--- src/rtl/spi_master_tx_if.sv ---
// Bus bundle for spi_master_tx: byte request/response handshake plus the SPI pins.
// The master modport is the SPI initiator; the slave modport is whoever feeds it
// bytes and drives spi_miso (the requester / the attached peripheral).
interface spi_master_tx_if;
  logic [7:0] tx_data;
  logic       tx_valid;
  logic       tx_ready;
  logic [7:0] rx_data;
  logic       rx_valid;
  logic       busy;
  logic       spi_clk;
  logic       spi_mosi;
  logic       spi_miso;
  logic       spi_cs;

  modport master (
    input  tx_data,
    input  tx_valid,
    input  spi_miso,
    output tx_ready,
    output rx_data,
    output rx_valid,
    output busy,
    output spi_clk,
    output spi_mosi,
    output spi_cs
  );

  modport slave (
    output tx_data,
    output tx_valid,
    output spi_miso,
    input  tx_ready,
    input  rx_data,
    input  rx_valid,
    input  busy,
    input  spi_clk,
    input  spi_mosi,
    input  spi_cs
  );
endinterface

--- src/rtl/spi_master_tx.sv ---
// Single-byte SPI initiator. spi_clk idles low, mosi changes on the spi_clk rise,
// miso is captured on the spi_clk fall, active-high chip select.
// Transaction: LEAD (2 half-periods), 8 x (BIT_HI, BIT_LO), TRAIL (2 half-periods),
// giving 20*HALF_DIV cycles of cs high. All outputs are registered.
// Build option: define SPI_TX_MSB_FIRST_EN to send/receive MSB first (default LSB first).
module spi_master_tx #(
  parameter int unsigned HALF_DIV = 9
) (
  input logic             clk,
  input logic             rst,
  spi_master_tx_if.master bus
);

  if (HALF_DIV < 2) begin : g_half_div_check
    $error("spi_master_tx: HALF_DIV must be at least 2");
  end

  localparam int unsigned CntW = (HALF_DIV > 2) ? $clog2(HALF_DIV) : 1;
  localparam logic [CntW-1:0] HcntLast = CntW'(HALF_DIV - 1);

  localparam logic [2:0] StIdle  = 3'd0;
  localparam logic [2:0] StLead  = 3'd1;
  localparam logic [2:0] StBitHi = 3'd2;
  localparam logic [2:0] StBitLo = 3'd3;
  localparam logic [2:0] StTrail = 3'd4;

  // Maps the serial bit number (0 = first on the wire) to a byte position.
`ifdef SPI_TX_MSB_FIRST_EN
  function automatic logic [2:0] bit_pos(input logic [2:0] idx);
    return 3'd7 - idx;
  endfunction
`else
  function automatic logic [2:0] bit_pos(input logic [2:0] idx);
    return idx;
  endfunction
`endif

  logic [2:0]      state_q, state_d;
  logic [CntW-1:0] hcnt_q, hcnt_d;
  logic            half_q, half_d;  // second half-period of LEAD/TRAIL
  logic [2:0]      bit_idx_q, bit_idx_d;
  logic [7:0]      tx_sh_q, tx_sh_d;
  logic [7:0]      rx_sh_q, rx_sh_d;
  logic [7:0]      rx_data_q, rx_data_d;
  logic            rx_valid_q, rx_valid_d;
  logic            tx_ready_q, tx_ready_d;
  logic            busy_q, busy_d;
  logic            spi_clk_q, spi_clk_d;
  logic            spi_mosi_q, spi_mosi_d;
  logic            spi_cs_q, spi_cs_d;
  logic            hcnt_done;

  assign hcnt_done = (hcnt_q == HcntLast);

  // Next-state: sequencing of the transaction phases and the registered pin values.
  always_comb begin
    state_d    = state_q;
    hcnt_d     = hcnt_q;
    half_d     = half_q;
    bit_idx_d  = bit_idx_q;
    tx_sh_d    = tx_sh_q;
    rx_sh_d    = rx_sh_q;
    rx_data_d  = rx_data_q;
    rx_valid_d = 1'b0;
    spi_clk_d  = spi_clk_q;
    spi_mosi_d = spi_mosi_q;
    spi_cs_d   = spi_cs_q;

    unique case (state_q)
      StIdle: begin
        if (bus.tx_valid && tx_ready_q) begin
          tx_sh_d   = bus.tx_data;
          spi_cs_d  = 1'b1;
          hcnt_d    = '0;
          half_d    = 1'b0;
          bit_idx_d = 3'd0;
          state_d   = StLead;
        end
      end
      StLead: begin
        if (hcnt_done) begin
          hcnt_d = '0;
          if (half_q) begin
            half_d     = 1'b0;
            spi_clk_d  = 1'b1;
            spi_mosi_d = tx_sh_q[bit_pos(3'd0)];
            state_d    = StBitHi;
          end else begin
            half_d = 1'b1;
          end
        end else begin
          hcnt_d = hcnt_q + CntW'(1);
        end
      end
      StBitHi: begin
        if (hcnt_done) begin
          hcnt_d                     = '0;
          spi_clk_d                  = 1'b0;
          rx_sh_d[bit_pos(bit_idx_q)] = bus.spi_miso;
          state_d                    = StBitLo;
        end else begin
          hcnt_d = hcnt_q + CntW'(1);
        end
      end
      StBitLo: begin
        if (hcnt_done) begin
          hcnt_d = '0;
          if (bit_idx_q == 3'd7) begin
            spi_mosi_d = 1'b0;
            half_d     = 1'b0;
            state_d    = StTrail;
          end else begin
            bit_idx_d  = bit_idx_q + 3'd1;
            spi_clk_d  = 1'b1;
            spi_mosi_d = tx_sh_q[bit_pos(bit_idx_q + 3'd1)];
            state_d    = StBitHi;
          end
        end else begin
          hcnt_d = hcnt_q + CntW'(1);
        end
      end
      StTrail: begin
        if (hcnt_done) begin
          hcnt_d = '0;
          if (half_q) begin
            half_d     = 1'b0;
            spi_cs_d   = 1'b0;
            rx_data_d  = rx_sh_q;
            rx_valid_d = 1'b1;
            state_d    = StIdle;
          end else begin
            half_d = 1'b1;
          end
        end else begin
          hcnt_d = hcnt_q + CntW'(1);
        end
      end
      default: begin
        state_d = StIdle;
      end
    endcase

    // Handshake flags follow the state being entered so they are registered too.
    tx_ready_d = (state_d == StIdle);
    busy_d     = (state_d != StIdle);
  end

  // State and output registers with synchronous reset.
  always_ff @(posedge clk) begin
    if (rst) begin
      state_q    <= StIdle;
      hcnt_q     <= '0;
      half_q     <= 1'b0;
      bit_idx_q  <= 3'd0;
      tx_sh_q    <= 8'h00;
      rx_sh_q    <= 8'h00;
      rx_data_q  <= 8'h00;
      rx_valid_q <= 1'b0;
      tx_ready_q <= 1'b1;
      busy_q     <= 1'b0;
      spi_clk_q  <= 1'b0;
      spi_mosi_q <= 1'b0;
      spi_cs_q   <= 1'b0;
    end else begin
      state_q    <= state_d;
      hcnt_q     <= hcnt_d;
      half_q     <= half_d;
      bit_idx_q  <= bit_idx_d;
      tx_sh_q    <= tx_sh_d;
      rx_sh_q    <= rx_sh_d;
      rx_data_q  <= rx_data_d;
      rx_valid_q <= rx_valid_d;
      tx_ready_q <= tx_ready_d;
      busy_q     <= busy_d;
      spi_clk_q  <= spi_clk_d;
      spi_mosi_q <= spi_mosi_d;
      spi_cs_q   <= spi_cs_d;
    end
  end

  assign bus.tx_ready = tx_ready_q;
  assign bus.rx_data  = rx_data_q;
  assign bus.rx_valid = rx_valid_q;
  assign bus.busy     = busy_q;
  assign bus.spi_clk  = spi_clk_q;
  assign bus.spi_mosi = spi_mosi_q;
  assign bus.spi_cs   = spi_cs_q;

endmodule

--- src/flat_wrapper.sv ---
// flat-port wrapper written by rule: the top's interface ports become plain ports
module spi_master_tx_flat 
#(
  parameter int unsigned HALF_DIV = 9
)
  (clk, rst, bus_tx_data, bus_tx_valid, bus_spi_miso, bus_tx_ready, bus_rx_data, bus_rx_valid, bus_busy, bus_spi_clk, bus_spi_mosi, bus_spi_cs);
  spi_master_tx_if bus_i ();
  input logic clk;
  input logic rst;
  input wire logic [$bits(bus_i.tx_data)-1:0] bus_tx_data;
  input wire logic [$bits(bus_i.tx_valid)-1:0] bus_tx_valid;
  input wire logic [$bits(bus_i.spi_miso)-1:0] bus_spi_miso;
  output wire logic [$bits(bus_i.tx_ready)-1:0] bus_tx_ready;
  output wire logic [$bits(bus_i.rx_data)-1:0] bus_rx_data;
  output wire logic [$bits(bus_i.rx_valid)-1:0] bus_rx_valid;
  output wire logic [$bits(bus_i.busy)-1:0] bus_busy;
  output wire logic [$bits(bus_i.spi_clk)-1:0] bus_spi_clk;
  output wire logic [$bits(bus_i.spi_mosi)-1:0] bus_spi_mosi;
  output wire logic [$bits(bus_i.spi_cs)-1:0] bus_spi_cs;
  assign bus_i.tx_data = bus_tx_data;
  assign bus_i.tx_valid = bus_tx_valid;
  assign bus_i.spi_miso = bus_spi_miso;
  assign bus_tx_ready = bus_i.tx_ready;
  assign bus_rx_data = bus_i.rx_data;
  assign bus_rx_valid = bus_i.rx_valid;
  assign bus_busy = bus_i.busy;
  assign bus_spi_clk = bus_i.spi_clk;
  assign bus_spi_mosi = bus_i.spi_mosi;
  assign bus_spi_cs = bus_i.spi_cs;
  spi_master_tx #(.HALF_DIV(HALF_DIV)) u_core (.clk(clk), .rst(rst), .bus(bus_i));
endmodule
--- config.mk ---
export PLATFORM = ihp-sg13g2
export DESIGN_NAME = spi_master_tx_flat
export DESIGN_NICKNAME = d
export VERILOG_FILES = /design/src/rtl/spi_master_tx_if.sv /design/src/rtl/spi_master_tx.sv /design/src/flat_wrapper.sv
export SDC_FILE = /design/constraint.sdc
export NUM_CORES = 1
export LEC_CHECK = 0
export BUFFER_PORTS_ARGS = -buffer_cell sg13g2_buf_2
export CORE_MARGIN = 20
export CORE_UTILIZATION = 30
export DETAILED_ROUTE_END_ITERATION = 6
export GPL_ROUTABILITY_DRIVEN = 0
export PLACE_DENSITY_LB_ADDON = 0.2
export SYNTH_ARGS = -nofsm -noshare
export SYNTH_HDL_FRONTEND = slang
export SYNTH_SLANG_ARGS = --single-unit
--- constraint.sdc ---
create_clock -name clk -period 1.8 [get_ports clk]
set_input_delay 0.27 -clock clk [delete_from_list [all_inputs] [get_ports clk]]
set_output_delay 0.27 -clock clk [all_outputs]
set_load 0.03 [all_outputs]
==> results of run 1 <==
-- metrics by stage --
step,setup slack [ns],utilization
3_5_place_dp,0.490,0.350
6_report,0.492,0.363
3_3_place_gp,0.512,0.350
4_1_cts,0.463,0.363
5_1_grt,0.367,0.363
2_1_floorplan,0.726,-
-- worst max-delay path: stages, from the launching register on --
cell and delay, ns:
dfrbpq_1 0.20, buf_1 0.17, nor2b_1 0.22, nand3_1 0.20, o21ai_1 0.15, mux2_1 0.18
nor2_1 0.05
-- layout make-up --
class / instances / share of cell area
sequential: 41 / 0.447
multi-input combinational: 163 / 0.358
timing repair buffer: 41 / 0.0764
tie: 41 / 0.0663
clock buffer: 9 / 0.0291
inverter: 12 / 0.0145
clock inverter: 7 / 0.00848
-- registers in the layout, summed over array words and instances (netlist names), 3 cells and up --
| signal | cells |
|---|---|
| u_core.bit_idx_q | 3 |
| u_core.hcnt_q | 4 |
| u_core.rx_sh_q | 8 |
| u_core.tx_sh_q | 8 |
| u_core.state_q | 3 |
| u_core.bus.rx_data | 8 |
-- metal layers --
metal / track usage / routed length (um) / share of wire / up-vias
Metal3: 0.0644 / 2850 / 0.46 / 23
Metal1: - / - / - / 929
Metal2: 0.0903 / 3330 / 0.53 / 677
Metal4: 0 / 79 / 0.013 / 0
Metal5: 0 / 0 / 0 / -
-- power by group through the flow --
| stage | combinational (mW) | clock, mW | sequential (mW) |
|---|---|---|---|
| after floorplan | 0.0616 | 0 | 1.28 |
| after global placement | 0.0922 | 0 | 1.28 |
| after detailed placement | 0.0915 | 0 | 1.28 |
| after CTS | 0.0920 | 0.436 | 1.26 |
| after global routing | 0.105 | 0.464 | 1.26 |
| final | 0.0914 | 0.413 | 1.26 |
-- worst paths after layout --
| path | cells after the start | from | endpoint |
|---|---|---|---|
| setup / recovery | 6 | u_core.state_q[0] | u_core.half_q |
| hold reg to reg | 2 | u_core.bus.rx_data[1] | u_core.bus.rx_data[1] |
| setup reg to reg | 6 | u_core.state_q[0] | u_core.half_q |
| hold / removal | 3 | bus_tx_data[3] | u_core.tx_sh_q[3] |
-- cell families (layout without fill, tap and decap cells) --
| family | Yosys count | after routing |
|---|---|---|
| simple gates | 102 | 102 |
| mux | 11 | 11 |
| flops | 41 | 41 |
| other cells | 1 | 41 |
| buf+inv | 25 | 69 |
| xor+xnor | 1 | 1 |
| compound gates | 49 | 49 |
-- cells in the final DEF (no fill, tap or decap) --
| cell | instances |
|---|---|
| nand2b_1 | 3 |
| and2_1 | 8 |
| nor2_2 | 1 |
| a21oi_2 | 1 |
| or2_2 | 1 |
| nor4_2 | 1 |
| inv_1 | 19 |
| a21oi_1 | 19 |
| mux4_1 | 1 |
| a221oi_1 | 1 |
| tiehi | 41 |
| mux2_1 | 10 |
| a21o_1 | 3 |
| nand3_1 | 4 |
| buf_1 | 16 |
| buf_4 | 9 |
| nor2_1 | 27 |
| or3_1 | 1 |
| o21ai_1 | 19 |
| nand2b_2 | 2 |
| nor4_1 | 1 |
| and3_1 | 1 |
| nor2b_1 | 9 |
| xor2_1 | 1 |
| nand2_1 | 28 |
| buf_2 | 25 |
| nand3b_1 | 2 |
| or2_1 | 2 |
| and4_1 | 1 |
| nand4_1 | 3 |
| dfrbpq_1 | 41 |
| nor3_1 | 4 |
| nor3_2 | 2 |
| nand2_2 | 1 |
| a22oi_1 | 6 |
==> run summary, run 1 <==
Register-to-register setup slack = 0.49 ns
Pint = 1.48 mW
Final Cycle Share = 0.727
Design Power = 1.76 mW
Post-synthesis simple-gate area fraction = 0.232
Pins Over Slew Limit = 0
Filler cell count = 822
Setup CP Type = flip-flop to flip-flop
Multi-input logic area = 1610 um2
Sequential-to-total area share from yosys stat = 0.521
Via count = 1629
Final min period = 1.31 ns
Final setup vio count = 0
Worst Tran Pin Value = 0.288 ns
Worst vdd ir = 3160 uV
CTS tree = built
PD cells = 393 nW/um2
DP HPWL = 4.78 mm
Critical Path Source Type = flip-flop
Post-synth top area share = 0.521
Vias in the first global route = 1669
Hold WS = 0.207 ns
Max-Cap Viols = 0
Rows = 29
FF/Latch Area = 2010 um2
Netlist cell types = 35
Grt ovf = 0
P&R area growth vs syn = 16.5%
First-pass GRT wire length = 10.1 mm
CTS Buffer Depth = 2
CTS Buf Count = 9
Port Buffers = 25
Worst setup EP type = flip-flop
DP Area = 4320 um2
Clock power frac = 0.234
RSZ-0062 raised after global routing = false
Worst Clk Skew = 0.00803 ns
Clk root buf = buf_4
Switch Pwr = 0.283 mW
Core area = 12400 um2
Clock Latency Late Sink = 0.23 ns
Die X = 153 um
Post-placement cell count = 298
Compound-Gate Fraction of Synth Area = 0.124
Most common cell in the netlist = dfrbpq_1
Post_cts resized = 0
Sequential power share = 0.714
Drt first pass iters = 4
Mux cell area share after synthesis = 0.0569
XOR/XNOR Fraction of Synth Area = 0.00376
F_max = 764 MHz
Layout Nets = 321
Area of the die = 23500 um2
Clk sinks = 41
Hold Buf Count CTS = 0
# Post-CTS Setup Buffers = 0
Initial antenna violation count = 0
Mapped Cells = 230
Post-Route WL = 6.26 mm
Dominant cell type by area after synthesis = dfrbpq_1
Net Sw Frac = 0.161
Synth warn = 1
Post-synth top cells = dfrbpq_1, nand2_1, nor2_1, a21oi_1, o21ai_1
Worst EP arrival = 1.42 ns
Worst Path Max Fanout = 8
Finished Cell Area = 4490 um2
Diodes inserted = 0
Die Y = 153 um
Worst EP required = 1.91 ns
Setup TNS = 0 ns
Final Non-Filler Cells = 314
Rel. slew slack = 0.885
Hold Path Class = primary input to flip-flop
Most used DFF post-synth = dfrbpq_1
Fin. Hold Viols = 0
Largest net degree at the start of global routing = 9
Antenna-violating nets left = 0
Synth Cell Area = 3860 um2
Static Leak = 502 nW
Yosys reg bits = 41
TAP cells = 0
Max-fanout violation count = 0
Share of layout cells above drive strength 1 = 0.137
Dominant cells by area after synthesis = dfrbpq_1, nand2_1, nor2_1
GRT Util Overall = 0.0380
DR DRC count = 0
Status = finished, final reports clean
Comb pwr share = 0.052
Via-per-instance ratio = 5.19
Initial DRC Count = 92
Wirelength per Cell = 19.9 um
Largest family of logic cells by synthesized area = simple AND/OR/NAND/NOR gates
CTS clock-pin slew for the worst setup and hold paths = 0.05 ns
IO Count = 26
Initial core utilization = 0.312
CTS H-Tree Depth = 3
Syn avg cell area = 16.8 um2
Note: power is estimated with default switching activity, not from simulation.
==> inputs of run 2 (changes only) <==
==> constraint.sdc (replaced) <==
create_clock -name clk -period 1.3 [get_ports clk]
set_input_delay 0.195 -clock clk [delete_from_list [all_inputs] [get_ports clk]]
set_output_delay 0.195 -clock clk [all_outputs]
set_load 0.03 [all_outputs]
==> run 2 against run 1 <==
  * Core utilization grew 0.38 points
  * Flip-flop and latch count stayed put
  * Sequential share of layout area is 0.46 points lower
  * Clock power grew 38%
  * First-iteration DRC count is 15% lower
  * Total power grew 39%
  * Clock skew fell by 0.0030 ns
  * Non-clock buffer count is 4 higher
  * Critical path type unchanged
  * Largest cell class unchanged
==> run summary, run 2 (synthesized netlist as in run 1, its figures left out) <==
Status = finished, final reports clean (unchanged)
Clock power frac = 0.234 (about the same)
F_max = 843 MHz (was 764 MHz)
Final Non-Filler Cells = 318 (was 314)
Multi-input logic area = 1610 um2 (unchanged)
P&R area growth vs syn = 17.7% (was 16.5%)
Clock Latency Late Sink = 0.23 ns (about the same)
Clk root buf = buf_4 (unchanged)
Max-Cap Viols = 0 (unchanged)
Initial core utilization = 0.312 (unchanged)
Area of the die = 23500 um2 (unchanged)
Routed length on Metal3 = 2.87 mm (was 2.85 mm)
Drt first pass iters = 4 (unchanged)
Final Cycle Share = 0.912 (was 0.727)
WL Metal2 = 3.39 mm (was 3.33 mm)
Worst vdd ir = 5850 uV (was 3160 uV)
Filler cell count = 837 (was 822)
FF/Latch Area = 2010 um2 (unchanged)
Switch Pwr = 0.394 mW (was 0.283 mW)
Antenna-violating nets left = 0 (unchanged)
Most frequent cells in the layout = dfrbpq_1, tiehi, nand2_1, nor2_1, buf_2 (unchanged)
Core area = 12400 um2 (unchanged)
Layout Nets = 325 (was 321)
Setup TNS = 0 ns (unchanged)
Fin. Hold Viols = 0 (unchanged)
Worst Tran Pin Value = 0.257 ns (was 0.288 ns)
# Post-CTS Setup Buffers = 0 (unchanged)
Worst Path Max Fanout = 7 (was 8)
CTS tree = built (unchanged)
Max-fanout violation count = 0 (unchanged)
PD cells = 539 nW/um2 (was 393 nW/um2)
Via-per-instance ratio = 5.21 (was 5.19)
Worst EP arrival = 1.28 ns (was 1.42 ns)
Wirelength per Cell = 19.8 um (was 19.9 um)
CTS Buf Count = 9 (unchanged)
GRT Util Overall = 0.0386 (was 0.0380)
Post_cts resized = 0 (unchanged)
Die Y = 153 um (unchanged)
Share of layout cells above drive strength 1 = 0.142 (was 0.137)
Static Leak = 495 nW (was 502 nW)
Pins Over Slew Limit = 0 (unchanged)
Initial DRC Count = 78 (was 92)
Rows = 29 (unchanged)
Setup Slack @ Placement = 0.138 ns (was 0.490 ns)
Largest net degree at the start of global routing = 9 (unchanged)
Net Sw Frac = 0.161 (about the same)
Worst EP required = 1.40 ns (was 1.91 ns)
First-pass GRT wire length = 10.2 mm (was 10.1 mm)
Post-placement cell count = 302 (was 298)
Hold Path Class = primary input to flip-flop (unchanged)
DR DRC count = 0 (unchanged)
Via count = 1658 (was 1629)
IO Count = 26 (unchanged)
Comb pwr share = 0.053 (was 0.052)
Setup CP Type = flip-flop to flip-flop (unchanged)
TAP cells = 0 (unchanged)
CTS H-Tree Depth = 3 (unchanged)
Diodes inserted = 0 (unchanged)
Worst setup EP type = flip-flop (unchanged)
Die X = 153 um (unchanged)
Vias in the first global route = 1763 (was 1669)
Clk sinks = 41 (unchanged)
CTS Buffer Depth = 2 (unchanged)
Metal4 WL = 46 um (was 79 um)
DP HPWL = 4.95 mm (was 4.78 mm)
Hold Buf Count CTS = 0 (unchanged)
Rel. slew slack = 0.897 (was 0.885)
Grt ovf = 0 (unchanged)
Sequential power share = 0.713 (was 0.714)
Final setup vio count = 0 (unchanged)
Pint = 2.05 mW (was 1.48 mW)
Post-Route WL = 6.31 mm (was 6.26 mm)
Worst Clk Skew = 0.00501 ns (was 0.00803 ns)
Critical Path Source Type = flip-flop (unchanged)
Port Buffers = 25 (unchanged)
Final worst setup slack = 0.114 ns (was 0.492 ns)
RSZ-0062 raised after global routing = false (unchanged)
CTS clock-pin slew for the worst setup and hold paths = 0.05 ns (about the same)
Final min period = 1.19 ns (was 1.31 ns)
Initial antenna violation count = 0 (unchanged)
-- run 2: cell types whose count changed in the layout (fill, tap and decap cells not counted), sizes merged --
| cell | before | now |
|---|---|---|
| buf | 50 | 54 |
-- run 2: worst paths after layout --
kind	start	end	slack, ns	cells after the start
worst min-delay path	bus_tx_data[7]	u_core.tx_sh_q[7]	0.13	3
worst max register to register	u_core.hcnt_q[2]	u_core.bus.rx_data[6]	0.11	5
worst min register to register	u_core.bus.rx_data[3]	u_core.bus.rx_data[3]	0.28	2
worst max-delay path	u_core.hcnt_q[2]	u_core.bus.rx_data[6]	0.11	5
-- run 2: worst max-delay path, stage by stage, from the launching register on --
cell      delay [ns]
dfrbpq_1        0.22
or2_2           0.19
nor3_1          0.21
nand3b_1        0.18
buf_1           0.17
o21ai_1         0.10
-- run 2: metal layers --
metal / part of all wire / GRT usage / vias to the layer above
Metal2: 0.54 / 0.0911 / 712
Metal4: 0.0073 / 0 / 0
Metal3: 0.45 / 0.0662 / 8
Metal5: 0 / 0 / -
Metal1: - / - / 938
-- run 2: power by group through the flow --
stage               registers, mW  clock network, mW  logic, mW
floorplan                    1.77                  0     0.0853
global placement             1.77                  0      0.129
detailed placement           1.77                  0      0.129
CTS                          1.74              0.602      0.129
global route                 1.74              0.654      0.145
finish                       1.75              0.572      0.129
-- run 2: through the flow --
stage,power [mW],hold WS [ns],instance area (um2),utilization
2_1_floorplan,1.86,0.276,4150,-
3_3_place_gp,1.90,0.270,4370,0.353
3_5_place_dp,1.90,0.277,4370,0.353
4_1_cts,2.48,0.122,4540,0.367
5_1_grt,2.54,0.109,4540,0.367
6_report,2.45,0.133,4540,0.367
-- run 2: final cells by class --
type                    instances  area share
clock buffers                   9      0.0288
clock inverters                 7     0.00840
tie cells                      41      0.0656
inverters                      12      0.0144
multi-input cells             163       0.354
flip-flops and latches         41       0.443
repair buffers                 45      0.0860
